[config.mk]
export PLATFORM = asap7
export DESIGN_NAME = udp_stream_scheduler_flat
export DESIGN_NICKNAME = d
export VERILOG_FILES = /design/src/rtl/udp_stream_scheduler_if.sv /design/src/rtl/udp_stream_scheduler.sv /design/src/flat_wrapper.sv
export SDC_FILE = /design/constraint.sdc
export NUM_CORES = 1
export LEC_CHECK = 0
export BUFFER_PORTS_ARGS = -buffer_cell BUFx2_ASAP7_75t_R
export CORE_MARGIN = 1
export CORE_UTILIZATION = 45
export CORNER = WC
export DETAILED_ROUTE_END_ITERATION = 10
export PLACE_DENSITY = 0.8
export SYNTH_ARGS = -nofsm -noshare
export SYNTH_HDL_FRONTEND = slang
export SYNTH_SLANG_ARGS = --single-unit
[constraint.sdc]
# times in ps, capacitances in fF
create_clock -name i_clk -period 1489 [get_ports i_clk]
set_input_delay 148.9 -clock i_clk [delete_from_list [all_inputs] [get_ports i_clk]]
set_output_delay 148.9 -clock i_clk [all_outputs]
set_load 5 [all_outputs]
[src/rtl/udp_stream_scheduler_if.sv]
// Bundle of the per-channel packetiser signals and the UDP/IP stack app-side handshake.
// master: the scheduler side; slave: the packetisers plus the stack.
interface udp_stream_scheduler_if #(
    parameter int unsigned NUM_CH     = 4,
    parameter int unsigned DATA_WIDTH = 32
);
    logic [NUM_CH-1:0]            ch_req;
    logic [NUM_CH*16-1:0]         ch_len;
    logic [NUM_CH*DATA_WIDTH-1:0] ch_data;
    logic [NUM_CH-1:0]            ch_grant;
    logic [NUM_CH-1:0]            ch_done;
    logic [DATA_WIDTH-1:0]        stk_app_data;
    logic [15:0]                  stk_app_len;
    logic                         stk_app_valid;
    logic                         stk_app_ready;
    logic [15:0]                  stk_dst_port;

    modport master (
        input  ch_req, ch_len, ch_data, stk_app_ready,
        output ch_grant, ch_done, stk_app_data, stk_app_len, stk_app_valid, stk_dst_port
    );

    modport slave (
        output ch_req, ch_len, ch_data, stk_app_ready,
        input  ch_grant, ch_done, stk_app_data, stk_app_len, stk_app_valid, stk_dst_port
    );
endinterface

[src/rtl/udp_stream_scheduler.sv]
// Round-robin scheduler sharing one UDP/IPv4 transmit stack between NUM_CH stream sources.
// One packet at a time: arbitrate, launch on app_valid/app_ready, wait for stack idle, release.
module udp_stream_scheduler #(
    parameter int unsigned NUM_CH         = 4,
    parameter int unsigned DATA_WIDTH     = 32,
    parameter int unsigned MAX_LEN        = 1472,
    parameter int unsigned TIMEOUT_CYCLES = 4096,
    parameter logic [15:0] BASE_PORT      = 16'd5000
) (
    input  logic                           i_clk,
    input  logic                           i_rst_n,
    input  logic                           i_enable,
    udp_stream_scheduler_if.master         io_bus,
    output logic                           o_len_err,
    output logic                           o_timeout_err,
    output logic [31:0]                    o_pkt_count
);

    localparam int unsigned IdxW   = (NUM_CH > 2) ? $clog2(NUM_CH) : 1;
    localparam int unsigned WdW    = (TIMEOUT_CYCLES > 2) ? $clog2(TIMEOUT_CYCLES) : 1;
    localparam logic [16:0] MaxLen = 17'(MAX_LEN);
    localparam logic [WdW-1:0] WdLast = WdW'(TIMEOUT_CYCLES - 1);

    typedef enum logic [2:0] {
        StIdle,
        StLaunch,
        StBusy,
        StDone,
        StReject
    } state_e;

    state_e            r_state, w_state_d;
    logic [IdxW-1:0]   r_idx, w_idx_d;
    logic [IdxW-1:0]   r_last, w_last_d;
    logic [15:0]       r_len, w_len_d;
    logic [15:0]       r_port, w_port_d;
    logic [WdW-1:0]    r_wd, w_wd_d;
    logic              r_to_pkt, w_to_pkt_d;
    logic              r_to_err, w_to_err_d;
    logic [31:0]       r_cnt, w_cnt_d;

    logic              w_found;
    logic [IdxW-1:0]   w_pick;
    logic [IdxW-1:0]   w_cand;
    logic [15:0]       w_req_len;
    logic [NUM_CH-1:0] w_onehot;
    logic              w_active;

    // Rotating priority: first requester after the last served channel.
    always_comb begin
        w_found = 1'b0;
        w_pick  = '0;
        w_cand  = '0;
        for (int unsigned k = 1; k <= NUM_CH; k++) begin
            w_cand = IdxW'((32'(r_last) + k) % NUM_CH);
            if (!w_found && io_bus.ch_req[w_cand]) begin
                w_found = 1'b1;
                w_pick  = w_cand;
            end
        end
        w_req_len = io_bus.ch_len[32'(w_pick)*16 +: 16];
    end

    always_comb begin
        w_state_d  = r_state;
        w_idx_d    = r_idx;
        w_last_d   = r_last;
        w_len_d    = r_len;
        w_port_d   = r_port;
        w_wd_d     = r_wd;
        w_to_pkt_d = r_to_pkt;
        w_to_err_d = r_to_err;
        w_cnt_d    = r_cnt;
        unique case (r_state)
            StIdle: begin
                if (i_enable && w_found) begin
                    w_idx_d    = w_pick;
                    w_len_d    = w_req_len;
                    w_port_d   = BASE_PORT + 16'(w_pick);
                    w_to_pkt_d = 1'b0;
                    if (w_req_len == 16'd0 || {1'b0, w_req_len} > MaxLen) begin
                        w_state_d = StReject;
                    end else begin
                        w_state_d = StLaunch;
                    end
                end
            end
            StLaunch: begin
                if (io_bus.stk_app_ready) begin
                    w_wd_d    = '0;
                    w_state_d = StBusy;
                end
            end
            StBusy: begin
                if (io_bus.stk_app_ready) begin
                    w_state_d = StDone;
                end else if (r_wd == WdLast) begin
                    w_to_err_d = 1'b1;
                    w_to_pkt_d = 1'b1;
                    w_state_d  = StDone;
                end else begin
                    w_wd_d = r_wd + 1'b1;
                end
            end
            StDone: begin
                w_last_d = r_idx;
                w_len_d  = '0;
                w_port_d = '0;
                if (!r_to_pkt) begin
                    w_cnt_d = r_cnt + 32'd1;
                end
                w_state_d = StIdle;
            end
            StReject: begin
                w_last_d  = r_idx;
                w_len_d   = '0;
                w_port_d  = '0;
                w_state_d = StIdle;
            end
            default: w_state_d = StIdle;
        endcase
    end

    always_ff @(posedge i_clk) begin
        if (!i_rst_n) begin
            r_state  <= StIdle;
            r_idx    <= '0;
            r_last   <= IdxW'(NUM_CH - 1);
            r_len    <= '0;
            r_port   <= '0;
            r_wd     <= '0;
            r_to_pkt <= 1'b0;
            r_to_err <= 1'b0;
            r_cnt    <= '0;
        end else begin
            r_state  <= w_state_d;
            r_idx    <= w_idx_d;
            r_last   <= w_last_d;
            r_len    <= w_len_d;
            r_port   <= w_port_d;
            r_wd     <= w_wd_d;
            r_to_pkt <= w_to_pkt_d;
            r_to_err <= w_to_err_d;
            r_cnt    <= w_cnt_d;
        end
    end

    // Grant is held through the stack transaction and the reject cycle, dropped in DONE.
    always_comb begin
        w_onehot        = '0;
        w_onehot[r_idx] = 1'b1;
        w_active        = (r_state == StLaunch) || (r_state == StBusy);

        io_bus.ch_grant = (w_active || r_state == StReject) ? w_onehot : '0;
        io_bus.ch_done  = (r_state == StDone || r_state == StReject) ? w_onehot : '0;
        io_bus.stk_app_valid = (r_state == StLaunch);
        io_bus.stk_app_len   = w_active ? r_len : 16'd0;
        io_bus.stk_app_data  = w_active ? io_bus.ch_data[32'(r_idx)*DATA_WIDTH +: DATA_WIDTH]
                                        : '0;
        io_bus.stk_dst_port  = r_port;

        o_len_err     = (r_state == StReject);
        o_timeout_err = r_to_err;
        o_pkt_count   = r_cnt;
    end

endmodule
[src/flat_wrapper.sv]
// flat-port wrapper written by rule: the top's interface ports become plain ports
module udp_stream_scheduler_flat 
#(
    parameter int unsigned NUM_CH         = 4,
    parameter int unsigned DATA_WIDTH     = 32,
    parameter int unsigned MAX_LEN        = 1472,
    parameter int unsigned TIMEOUT_CYCLES = 4096,
    parameter logic [15:0] BASE_PORT      = 16'd5000
)
  (i_clk, i_rst_n, i_enable, o_len_err, o_timeout_err, o_pkt_count, io_bus_ch_req, io_bus_ch_len, io_bus_ch_data, io_bus_stk_app_ready, io_bus_ch_grant, io_bus_ch_done, io_bus_stk_app_data, io_bus_stk_app_len, io_bus_stk_app_valid, io_bus_stk_dst_port);
  udp_stream_scheduler_if #(.NUM_CH(NUM_CH), .DATA_WIDTH(DATA_WIDTH)) io_bus_i ();
  input  logic i_clk;
  input  logic i_rst_n;
  input  logic i_enable;
  output logic o_len_err;
  output logic o_timeout_err;
  output logic [31:0] o_pkt_count;
  input wire logic [$bits(io_bus_i.ch_req)-1:0] io_bus_ch_req;
  input wire logic [$bits(io_bus_i.ch_len)-1:0] io_bus_ch_len;
  input wire logic [$bits(io_bus_i.ch_data)-1:0] io_bus_ch_data;
  input wire logic [$bits(io_bus_i.stk_app_ready)-1:0] io_bus_stk_app_ready;
  output wire logic [$bits(io_bus_i.ch_grant)-1:0] io_bus_ch_grant;
  output wire logic [$bits(io_bus_i.ch_done)-1:0] io_bus_ch_done;
  output wire logic [$bits(io_bus_i.stk_app_data)-1:0] io_bus_stk_app_data;
  output wire logic [$bits(io_bus_i.stk_app_len)-1:0] io_bus_stk_app_len;
  output wire logic [$bits(io_bus_i.stk_app_valid)-1:0] io_bus_stk_app_valid;
  output wire logic [$bits(io_bus_i.stk_dst_port)-1:0] io_bus_stk_dst_port;
  assign io_bus_i.ch_req = io_bus_ch_req;
  assign io_bus_i.ch_len = io_bus_ch_len;
  assign io_bus_i.ch_data = io_bus_ch_data;
  assign io_bus_i.stk_app_ready = io_bus_stk_app_ready;
  assign io_bus_ch_grant = io_bus_i.ch_grant;
  assign io_bus_ch_done = io_bus_i.ch_done;
  assign io_bus_stk_app_data = io_bus_i.stk_app_data;
  assign io_bus_stk_app_len = io_bus_i.stk_app_len;
  assign io_bus_stk_app_valid = io_bus_i.stk_app_valid;
  assign io_bus_stk_dst_port = io_bus_i.stk_dst_port;
  udp_stream_scheduler #(.NUM_CH(NUM_CH), .DATA_WIDTH(DATA_WIDTH), .MAX_LEN(MAX_LEN), .TIMEOUT_CYCLES(TIMEOUT_CYCLES), .BASE_PORT(BASE_PORT)) u_core (.i_clk(i_clk), .i_rst_n(i_rst_n), .i_enable(i_enable), .io_bus(io_bus_i), .o_len_err(o_len_err), .o_timeout_err(o_timeout_err), .o_pkt_count(o_pkt_count));
endmodule
After elaboration in Yosys (flattened, before gate mapping)

Index checks and enable logic that the tools add are counted.

Register bits after elaboration: 85
Bits of input ports: 200
Output and inout bits: 107
Word-level logic and storage cells: 103

Add/subtract/negate cells: 7
$lt $le $gt $ge: 7
Equal/unequal tests: 11
Shift operators: 2
Muxes and demuxes: 40
Bitwise gates (word level): 2
Reductions and logical operators: 25

Operators with widths:

| operator              | number |
|---|---|
| $shiftx 128x8->32     | 1 |
| $pmux 16 s2           | 2 |
| $shiftx 64x7->16      | 1 |
| $mux 16               | 3 |
| $mux 12               | 3 |
| $add 32x1->32 const B | 1 |
| $mux 32               | 1 |
| $pmux 12 s2           | 1 |
| $gt 16x11->1 const B  | 1 |
| $logic_not 16->1      | 1 |
| $lt 2x3->1 const B    | 5 |
| $mux 3                | 5 |
| $add 13x2->14 const A | 1 |
| $add 12x1->12 const B | 1 |
| $eq 12x12->1 const B  | 1 |
| $mux 1                | 12 |
| $pmux 3 s3            | 1 |
| $bmux 1 s2            | 4 |
| $mux 2                | 4 |
| $mux 4                | 2 |
| $reduce_and 4->1      | 2 |
| $eq 3x2->1 const B    | 2 |
| $ne 2x2->1 const B    | 3 |
| $reduce_and 2->1      | 3 |
| other kinds (17)      | 33 |

Logic depth before layout (Yosys ltp)

Gate-level depths: netlist of run 1.

Depth after elaboration: 19
Mapped depth: 12

Worst setup path after synthesis of run 1

OpenSTA, ideal clock, no wires.

Kind: flip-flop to flip-flop
Start: register u_core.r_state[2]
End: register u_core.r_cnt[27], in the netlist u_core.o_pkt_count[27]
Setup time: 29.1 ps
Arrival: 653.1 ps
Required time: 1459.9 ps
Slack: 806.7 ps
Cell stages (with the launch flop): 11
Buffers on the path: 1
Period minus slack after synthesis: 682.3 ps
Path through: DFFHQNx1 INVx1 OR5x1 OR5x1 OR4x1 OR2x2 BUFx3 OR4x1 OR2x2 OAI21x1 AND3x2

Word-level cells in the longest chain between the ends: 2

Ends and longest elaborated chain:

| element                    | line                        | source |
|---|---|---|
| from (decl)                | udp_stream_scheduler.sv:32  | `state_e r_state, w_state_d;` |
| from (signal assigned)     | udp_stream_scheduler.sv:126 | `r_state <= StIdle;` |
| from (signal assigned)     | udp_stream_scheduler.sv:136 | `r_state <= w_state_d;` |
| $eq 3x2->1                 | udp_stream_scheduler.sv:74  | `unique case (r_state)` |
| $reduce_and 2->1 (no line) | n/a                         |  |
| to (signal assigned)       | udp_stream_scheduler.sv:144 | `r_cnt <= w_cnt_d;` |
| to (decl)                  | udp_stream_scheduler.sv:40  | `logic [31:0] r_cnt, w_cnt_d;` |

No other way between the ends.
A chain may end at the register's enable or synchronous reset.

Worst setup path in the final report of run 1

Start: register u_core.r_idx[1]
End: output port io_bus_stk_app_data[16]

Word-level cells in the longest chain between the ends: 2

Ends and longest elaborated chain:

| element                | line                        | source |
|---|---|---|
| from (decl)            | udp_stream_scheduler.sv:33  | `logic [IdxW-1:0] r_idx, w_idx_d;` |
| from (signal assigned) | udp_stream_scheduler.sv:137 | `r_idx <= w_idx_d;` |
| $shiftx 128x8->32      | udp_stream_scheduler.sv:158 | `io_bus.stk_app_data = w_active ? io_bus.ch_data[32'(r_idx)*DATA_WIDTH +: DATA_WIDTH]` |
| $mux 32                | udp_stream_scheduler.sv:158 |  |
| to (decl)              | flat_wrapper.sv:24          | `output wire logic [$bits(io_bus_i.stk_app_data)-1:0] io_bus_stk_app_data;` |

No other way between the ends.

==> out/qor.yml, run 1 <==
run_status:
  status: "finished clean"
timing:
  whs_ps: 98.9
  final.setup.tns_ps: 0
  rsz0062_at_grt: "false"
  finClkSkew_ps: 8.38
  finalHoldViolations: 0
  finalCritPeriodShare_pct: 55.9
  worst_pin_slew_ps: 244
  period_minus_slack_ps: 832
  max_clock_freq_ghz: 1.20
  report.final.slew_viol_count: 0
  finalSetupViolations: 0
  max-slew-margin-rel_pct: 23.9
global_route:
  grt_max_degree: 40
  m3_usage_pct: 19.2
  grt_pass1_wl_mm: 3.41
  grtUsagem2_pct: 22.7
  grt_usage_pct: 10.3
  grt_pass1_vias: 7018
  overflow: 0
  grt.m4_usage_pct: 5.90
  busiest_layer: "M2"
final_layout:
  fin_cells: 1139
  regArea_um2: 21.0
  design_area_um2: 108
  fillCellCount: 1083
  syn_to_final_growth_pct: 23.7
  multi_input_area_um2: 56.1
  num_antenna_cells: 0
  fin_nets: 1232
  drive_gt1_share_pct: 55.8
detailed_routing:
  wl_m3_um: 949
  dr.pass1.iters: 5
  vias: 7688
  drt_iter0_drc: 178
  route.m4.wl_um: 463
  m2_length_um: 753
  wl_mm: 2.25
  viasPerCell: 6.75
  drc: 0
  drtAntennaViolNets: 0
  wire_per_inst_um: 1.97
die:
  io_pins: 307
  fp.dieArea_um2: 254
  rows: 51
  initial_core_util_pct: 45.6
  coreArea_um2: 191
  die_h_um: 15.9
  die_width_um: 15.9
placed_design:
  dpl.hpwl_mm: 1.79
  dp.cells: 1123
  port_buffers: 297
  gp_congestion: 0.575
  place_area_um2: 105
yosys:
  ys_seq_area_share_pct: 24.1
  synth.area.top_cells: "DFFHQNx1, AND2x2, AO21x1, BUFx2, OA21x2"
  synth_top_area_share_pct: 24.1
  synth_cell_type_count: 29
  synth_largest_area_cell: "DFFHQNx1"
  ys_seq_elements: 72
  syn_avg_cell_area_um2: 0.107
  ys_warn_count: 1
  syn-cell-area_um2: 87.2
  synthFlopType: "DFFHQNx1"
  async_reset_ff_share_pct: 0
  netlist_instances: 813
hold_path:
  min_to: "u_core.io_bus.stk_dst_port[0]$_SDFFE_PN0P_"
  hold_class: "register to register"
  hp-start: "u_core.io_bus.stk_dst_port[0]$_SDFFE_PN0P_"
  min_path_cells: 2
clock_network:
  postCtsSetupBuffers: 0
  cts_buffers: 9
  clockBufferDepth: 2
  ctsResizeCount: 0
  cts-root-buf: "BUFx4"
  clock_latency_ps: 96
  numClockSinks: 72
  cts_hold_repair.buffers: 0
  cts_tree: "done"
  clk_pin_slew_worst_paths_ps: 40
  cts_htree_levels: 3
power_and_ir_drop:
  power_mw: 0.128
  ir_worst_vdd_uv: 547
  p_leak_nw: 1480
  power_density_nw_per_um2: 1190
critical_path:
  regToRegStartpoint: "u_core.r_state[2]$_SDFFE_PN0P_"
  cp_max_fo: 36
  crit_arrival_ps: 683
  worstPathRequired_ps: 1340
  endpoint_kind: "output pin"
  cp-start-kind: "register"
  path_class: "register to output pin"
  r2r_setup_slack_ps: 778
  r2r-end: "u_core.o_pkt_count[27]$_SDFFE_PN0P_"
  rr_worst_depth: 9
flow_run:
  max-cap-violations: 0
==> worst max-delay path by stage <==
stage / startpoint / endpoint
after floorplan: u_core.r_state[2]$_SDFFE_PN0P_ / u_core.o_pkt_count[27]$_SDFFE_PN0P_
after global routing: u_core.r_idx[1]$_SDFFE_PN0P_ / io_bus_stk_app_data[16]
final: u_core.r_idx[1]$_SDFFE_PN0P_ / io_bus_stk_app_data[16]
after detailed placement: io_bus_ch_req[1] / u_core.r_state[2]$_SDFFE_PN0P_
after global placement: io_bus_ch_req[1] / u_core.r_state[2]$_SDFFE_PN0P_
after CTS: u_core.r_idx[1]$_SDFFE_PN0P_ / io_bus_stk_app_data[16]
==> sequential cells by signal, summed over array words and instances (netlist names) <==
| register | count |
|---|---|
| u_core.r_idx | 2 |
| u_core.o_timeout_err | 1 |
| u_core.r_state | 3 |
| u_core.r_wd | 12 |
| u_core.r_to_pkt | 1 |
| u_core.r_last | 2 |
| u_core.o_pkt_count | 32 |
| u_core.io_bus.stk_dst_port | 3 |
| u_core.r_len | 16 |
==> cell families after synthesis <==
logic type      synth area share, %
other cells                  0.0501
buf+inv                        11.6
flops                          24.1
xor+xnor                       2.39
compound gates                 25.8
simple gates                   36.2
==> cell type report <==
class | instances | share of cell area (%)
clock inverter | 6 | 1.22
timing repair buffer | 304 | 20.5
inverter | 57 | 2.35
clock buffer | 10 | 1.26
multi-input combinational | 579 | 52.0
sequential | 72 | 19.5
tap | 102 | 2.76
tie | 9 | 0.365
==> per-stage QoR <==
stage / utilization, % / setup slack, ps
after floorplan: - / 807
after global placement: 55.0 / 762
after detailed placement: 55.0 / 755
after CTS: 56.4 / 661
after global routing: 56.4 / 634
final: 56.4 / 657
==> cell usage after synthesis (all sizes together) (16+ instances only) <==
library cell  number
NOR2              40
OA211             34
AND2             117
OA21              42
INV               57
AO221             16
OR2               47
AOI21             18
OR4               19
OR3               38
DFFHQN            72
AO21              86
NAND2             33
BUF              104
AND3              49
==> power breakdown <==
part / switching [mW] / leakage [nW] / internal (mW)
clock: 0.0191 / 36.3 / 0.0162
combinational: 0.0193 / 1250 / 0.0225
sequential: 0.00229 / 187 / 0.0473
total: 0.0407 / 1480 / 0.0861
==> placed cells by master, fill, tap and decap left out, drive strengths merged <==
cell	netlist	final
DFFHQN	72	72
NAND3	1	1
OR2	47	47
OR3	38	38
AO211	1	1
TIELO	1	9
AO21	86	86
OA21	42	42
OA211	34	34
OR4	19	19
AOI211	2	2
AO221	16	16
NOR2	40	40
AND2	117	117
AOI21	18	18
CKINVDC	0	3
INV	57	60
NOR3	1	1
OR5	6	6
BUF	104	314
AOI22	1	1
XNOR2	13	13
AND5	1	1
NAND2	33	33
AND3	49	49
OAI21	11	11
AND4	1	1
AO22	2	2
==> worst max-delay path, stage by stage (launching register included) <==
cell      delay [ps]
DFFHQNx2         172
INVx3             97
BUFx2            112
AO21x1            55
OR2x2             34
OA211x2           56
BUFx2             46
==> per-layer routing <==
| metal | part of all wire (%) | vias up |
|---|---|---|
| M7 | 0 | - |
| M6 | 0 | 0 |
| M5 | 3.6 | 0 |
| M4 | 21 | 94 |
| M3 | 42 | 596 |
| M2 | 33 | 3854 |
| M1 | - | 3144 |
Power figures use the tool's default switching activity.
==> run 2, diff against run 1 <==
clock period = 800 ps   (was 1489 ps; I/O delays follow)
==> run 2 against run 1 <==
  * Power increased by 86%
  * Sequential power increased by 82%
  * Hold slack got worse by 66 ps
  * Clock-buffer cell count increased by 1
  * Sequential share of layout area about the same
  * Clock power increased by 89%
  * Core utilization about the same
  * Critical endpoint is now u_core.o_pkt_count[27]$_SDFFE_PN0P_
==> out/qor.yml, run 2 (synthesis results as in run 1) <==
final_layout:
  num_antenna_cells: 0  # unchanged
  syn_to_final_growth_pct: 23.5  # about the same
  drive_gt1_share_pct: 56.0  # +0.13 points
  multi_input_area_um2: 56.1  # unchanged
  fillCellCount: 1055  # -2.6%
  largest_reg_flops: 32  # unchanged
  regArea_um2: 21.0  # unchanged
  fin_nets: 1235  # +0.24%
  final_common_cell: "BUFx2"
  final_cell_mix: "BUFx2, AND2x2, AO21x1"
  design_area_um2: 108  # about the same
placed_design:
  port_buffers: 297  # unchanged
  dpl.hpwl_mm: 1.76  # -1.5%
  place_area_um2: 105  # +0.28%
  gp_congestion: 0.576  # +0.16%
clock_network:
  clk_pin_slew_worst_paths_ps: 38  # -2 ps
  ctsResizeCount: 0  # unchanged
  cts-root-buf: "BUFx4"
  clockBufferDepth: 2  # unchanged
  cts_tree: "done"
  numClockSinks: 72  # unchanged
  postCtsSetupBuffers: 0  # unchanged
  clock_latency_ps: 93  # -3 ps
  cts_htree_levels: 3  # unchanged
  cts_buffers: 9  # unchanged
  cts_hold_repair.buffers: 0  # unchanged
die:
  fp.dieArea_um2: 254  # unchanged
  coreArea_um2: 191  # unchanged
  die_width_um: 15.9  # unchanged
  io_pins: 307  # unchanged
  die_h_um: 15.9  # unchanged
  initial_core_util_pct: 45.6  # unchanged
  rows: 51  # unchanged
timing:
  finalSetupViolations: 0  # unchanged
  final.setup.tns_ps: 0  # unchanged
  max_clock_freq_ghz: 1.41
  worst_pin_slew_ps: 225  # -18.4 ps
  finClkSkew_ps: 7.16  # -1.22 ps
  report.final.slew_viol_count: 0  # unchanged
  finalCritPeriodShare_pct: 88.4
  period_minus_slack_ps: 707
  rsz0062_at_grt: "false"
  max-slew-margin-rel_pct: 29.6  # +5.8 points
  finalHoldViolations: 0  # unchanged
global_route:
  grt_pass1_wl_mm: 3.37  # -1.1%
  grt.m4_usage_pct: 5.44  # -0.46 points
  overflow: 0  # unchanged
  busiest_layer: "M2"
  grt_usage_pct: 10.2  # -0.094 points
  grtUsagem2_pct: 23.2  # +0.48 points
  m3_usage_pct: 18.4  # -0.79 points
  grt_pass1_vias: 7136  # +1.7%
  grt_max_degree: 71  # +78%
critical_path:
  max_stage_delay_ps: 111  # -61 ps
  crit_arrival_ps: 780  # +96 ps
  cp_max_fo: 7  # -81%
  regToRegStartpoint: "u_core.r_state[2]$_SDFFE_PN0P_"
  path_cells: "INVx1, OR5x1, OR5x1, OR4x1, OR2x2, OR4x1, OR2x2, OAI21x1, AND3x2"
  crit_start: "u_core.r_state[2]$_SDFFE_PN0P_"
  cp-start-kind: "register"
  slowest_stage: "DFFHQNx1"
  path_class: "register to register"
  endpoint_kind: "register"
  worstPathRequired_ps: 873  # -467 ps
detailed_routing:
  wl_mm: 2.24  # -0.49%
  drc: 0  # unchanged
  viasPerCell: 6.67  # -1.2%
  vias: 7612  # -0.99%
  drt_iter0_drc: 190  # +6.7%
  wire_per_inst_um: 1.96  # -0.75%
  drtAntennaViolNets: 0  # unchanged
  dr.pass1.iters: 3  # -2
hold_path:
  hold_class: "primary input to register"
  hp-start: "io_bus_stk_app_ready"
power_and_ir_drop:
  p_leak_nw: 1490  # +0.63%
  power_mw: 0.239  # +86%
  ir_worst_vdd_uv: 846  # +55%
  power_density_nw_per_um2: 2220  # +86%
flow_run:
  max-cap-violations: 0  # unchanged
run_status:
  status: "finished clean"
==> run 2: changes by cell type in the layout (fill, tap and decap cells not counted) <==
| cell | delta |
|---|---|
| CKINVDCx6p67 | -2 |
| BUFx3 | +2 |
| INVx6 | +1 |
| BUFx5 | +1 |
| BUFx10 | +1 |
==> run 2: routing by layer <==
layer / wire length [um] / vias to the layer above / share of wire, %
M1: - / 3150 / -
M2: 797 / 3851 / 36
M3: 922 / 514 / 41
M4: 421 / 97 / 19
M5: 97 / 0 / 4.3
M6: 0 / 0 / 0
M7: 0 / - / 0
==> run 2: through the flow <==
step / hold WS [ps] / util (%) / std cells / setup slack [ps]
2_1_floorplan: 93.6 / - / 821 / 118
3_3_place_gp: 96.8 / 55.2 / 1126 / 112
3_5_place_dp: 96.6 / 55.2 / 1126 / 104
4_1_cts: 29.9 / 56.4 / 1142 / 99.1
5_1_grt: 26.7 / 56.4 / 1142 / 74.8
6_report: 33.1 / 56.4 / 1142 / 93.0
==> run 2: final cells by class <==
cell class	instances	area share, %
Timing Repair Buffer	307	20.8
Multi-Input combinational cell	579	52.1
Tap cell	102	2.76
Clock buffer	11	1.45
Sequential cell	72	19.5
Clock inverter	5	0.676
Inverter	57	2.35
Tie cell	9	0.365
==> run 2: final timing paths <==
check             depth (start not counted)                                          to  slack [ps]
setup reg to reg                          9         u_core.o_pkt_count[27]$_SDFFE_PN0P_          93
hold reg to reg                           2  u_core.io_bus.stk_dst_port[0]$_SDFFE_PN0P_          99
hold / removal                            3                u_core.r_wd[11]$_SDFFE_PN0P_          33
setup / recovery                          9         u_core.o_pkt_count[27]$_SDFFE_PN0P_          93
==> run 2: worst max-delay path: cells and delay by family, from the launching register on <==
family,cells,cell delay [ps]
AND/OR/NAND/NOR,7,512
flip-flops,1,111
buffers and inverters,1,44
AO/OA/AOI/OAI,1,18
==> run 2: report_power, final <==
part	internal (mW)	switching [mW]	leakage, nW	total, mW
registers	0.0882	0.00245	187	0.0908
clock network	0.0331	0.0336	38.0	0.0668
logic	0.0423	0.0379	1260	0.0815
total	0.164	0.0739	1490	0.239
==> run 3, diff against run 2 <==
ABC_CLOCK_PERIOD_IN_PS = 800   (was unset)
CORE_UTILIZATION = 40   (was 45)
PLACE_DENSITY = 0.73   (was 0.8)
TNS_END_PERCENT = 5   (was unset)
==> run 3 against run 2 <==
  * Maximum frequency grew 1.4%
  * Core utilization shrank 6.2 points
  * Global-route usage shrank 0.94 points
  * Wire length grew 0.58%
  * Non-clock buffer count shrank 3
  * Critical endpoint unchanged
  * Final area shrank 0.27%
  * Flip-flop and latch count is the same
==> out/qor.yml, run 3 (synthesis results as in run 1) <==
detailed_routing:
  drc: 0  # unchanged
  route.m4.wl_um: 365  # -13%
  wl_m3_um: 951  # +3.1%
  dr.pass1.iters: 4  # +1
  wl_mm: 2.25  # +0.58%
  wire_per_inst_um: 1.97  # +0.32%
  drtAntennaViolNets: 0  # unchanged
  m2_length_um: 852  # +6.9%
  drt_iter0_drc: 121  # -36%
  vias: 7649  # +0.49%
  viasPerCell: 6.68  # +0.22%
run_status:
  status: "finished clean"
clock_network:
  cts_htree_levels: 3  # unchanged
  numClockSinks: 72  # unchanged
  postCtsSetupBuffers: 0  # unchanged
  cts_hold_repair.buffers: 0  # unchanged
  cts_buffers: 9  # unchanged
  clk_pin_slew_worst_paths_ps: 35  # -4 ps
  clockBufferDepth: 2  # unchanged
  cts_tree: "done"
  cts-root-buf: "BUFx4"
  clock_latency_ps: 92  # about the same
  ctsResizeCount: 0  # unchanged
global_route:
  grt_usage_pct: 9.25  # -0.94 points
  grt_max_degree: 69  # -2.8%
  grt_pass1_vias: 7077  # -0.83%
  grt_pass1_wl_mm: 3.45  # +2.5%
  overflow: 0  # unchanged
final_layout:
  design_area_um2: 107  # -0.27%
  largest_reg_flops: 32  # unchanged
  num_antenna_cells: 0  # unchanged
  final_cell_mix: "BUFx2, AND2x2, AO21x1"
  drive_gt1_share_pct: 55.8  # -0.13 points
  regArea_um2: 21.0  # unchanged
  final_common_cell: "BUFx2"
  fillCellCount: 1151  # +9.1%
  syn_to_final_growth_pct: 23.2
  utilization_pct: 50.2  # -6.2 points
  multi_input_area_um2: 56.1  # unchanged
  fin_nets: 1232  # -0.24%
  fin_cells: 1145  # +0.26%
timing:
  report.final.slew_viol_count: 0  # unchanged
  max_clock_freq_ghz: 1.43  # +1.4%
  period_minus_slack_ps: 697  # -10.1 ps
  final.setup.tns_ps: 0  # unchanged
  finClkSkew_ps: 7.50  # +0.341 ps
  rsz0062_at_grt: "false"
  max-slew-margin-rel_pct: 24.1  # -5.5 points
  worst_pin_slew_ps: 243  # +17.8 ps
  finalHoldViolations: 0  # unchanged
  finalCritPeriodShare_pct: 87.1  # -1.3 points
  finalSetupViolations: 0  # unchanged
die:
  coreArea_um2: 214  # +12%
  fp.dieArea_um2: 281  # +11%
  io_pins: 307  # unchanged
  die_h_um: 16.8  # +5.3%
  die_width_um: 16.8  # +5.3%
  initial_core_util_pct: 40.7  # -4.9 points
  rows: 54  # +5.9%
critical_path:
  worstPathRequired_ps: 872  # about the same
  cp-start-kind: "register"
  regToRegStartpoint: "u_core.r_state[2]$_SDFFE_PN0P_"
  cp_max_fo: 7  # unchanged
  path_class: "register to register"
  crit_start: "u_core.r_state[2]$_SDFFE_PN0P_"
  crit_arrival_ps: 769  # -11 ps
  endpoint_kind: "register"
power_and_ir_drop:
  power_density_nw_per_um2: 2180  # -1.6%
  ir_worst_vdd_uv: 813  # -3.9%
  power_mw: 0.235  # -1.9%
  p_leak_nw: 1480  # -0.41%
placed_design:
  port_buffers: 297  # unchanged
  gp_congestion: 0.551  # -4.3%
  place_area_um2: 106  # about the same
  dpl.hpwl_mm: 1.76  # +0.19%
  dp.cells: 1129  # +0.27%
hold_path:
  hold_class: "primary input to register"
  hp-start: "io_bus_stk_app_ready"
flow_run:
  max-cap-violations: 0  # unchanged
==> run 3: worst paths after layout <==
kind | slack [ps] | end | depth (start not counted)
max | 103 | u_core.o_pkt_count[27]$_SDFFE_PN0P_ | 9
min | 33 | u_core.r_wd[11]$_SDFFE_PN0P_ | 3
max reg2reg | 103 | u_core.o_pkt_count[27]$_SDFFE_PN0P_ | 9
min reg2reg | 97 | u_core.io_bus.stk_dst_port[0]$_SDFFE_PN0P_ | 2
==> run 3: power by group <==
group          switching, mW  internal (mW)  total (mW)
sequential           0.00256         0.0883      0.0911
combinational         0.0373         0.0421      0.0807
clock                 0.0297         0.0330      0.0628
==> run 3: worst max-delay path, stage by stage (launching register included) <==
cell	delay (ps)
DFFHQNx1	108
INVx1	43
OR5x1	96
OR5x1	105
OR4x1	86
OR2x2	61
OR4x1	70
OR2x2	45
OAI21x1	19
AND3x2	45
==> run 3: routing by layer <==
metal  up-vias  track usage [%]  share of wire, %
M1        3144                -                 -
M2        3856             21.3                38
M3         548             16.9                42
M4         101             4.84                16
M5           0             2.39               3.6
M6           0                0                 0
M7           -                0                 0
==> run 3: metrics by stage <==
step           hold WS, ps  setup slack, ps
2_1_floorplan         93.6              118
4_1_cts               30.5              104
5_1_grt               30.0             77.9
3_3_place_gp          96.9              112
6_report              33.4              103
3_5_place_dp          96.7              105
==> run 3: cell type report <==
type                            count  area share (%)
Multi-Input combinational cell    579            52.2
Timing Repair Buffer              304            20.8
Sequential cell                    72            19.6
Tap cell                          108            2.93
Inverter                           57            2.36
Clock buffer                       13            1.59
Tie cell                            9           0.366
Clock inverter                      3           0.231
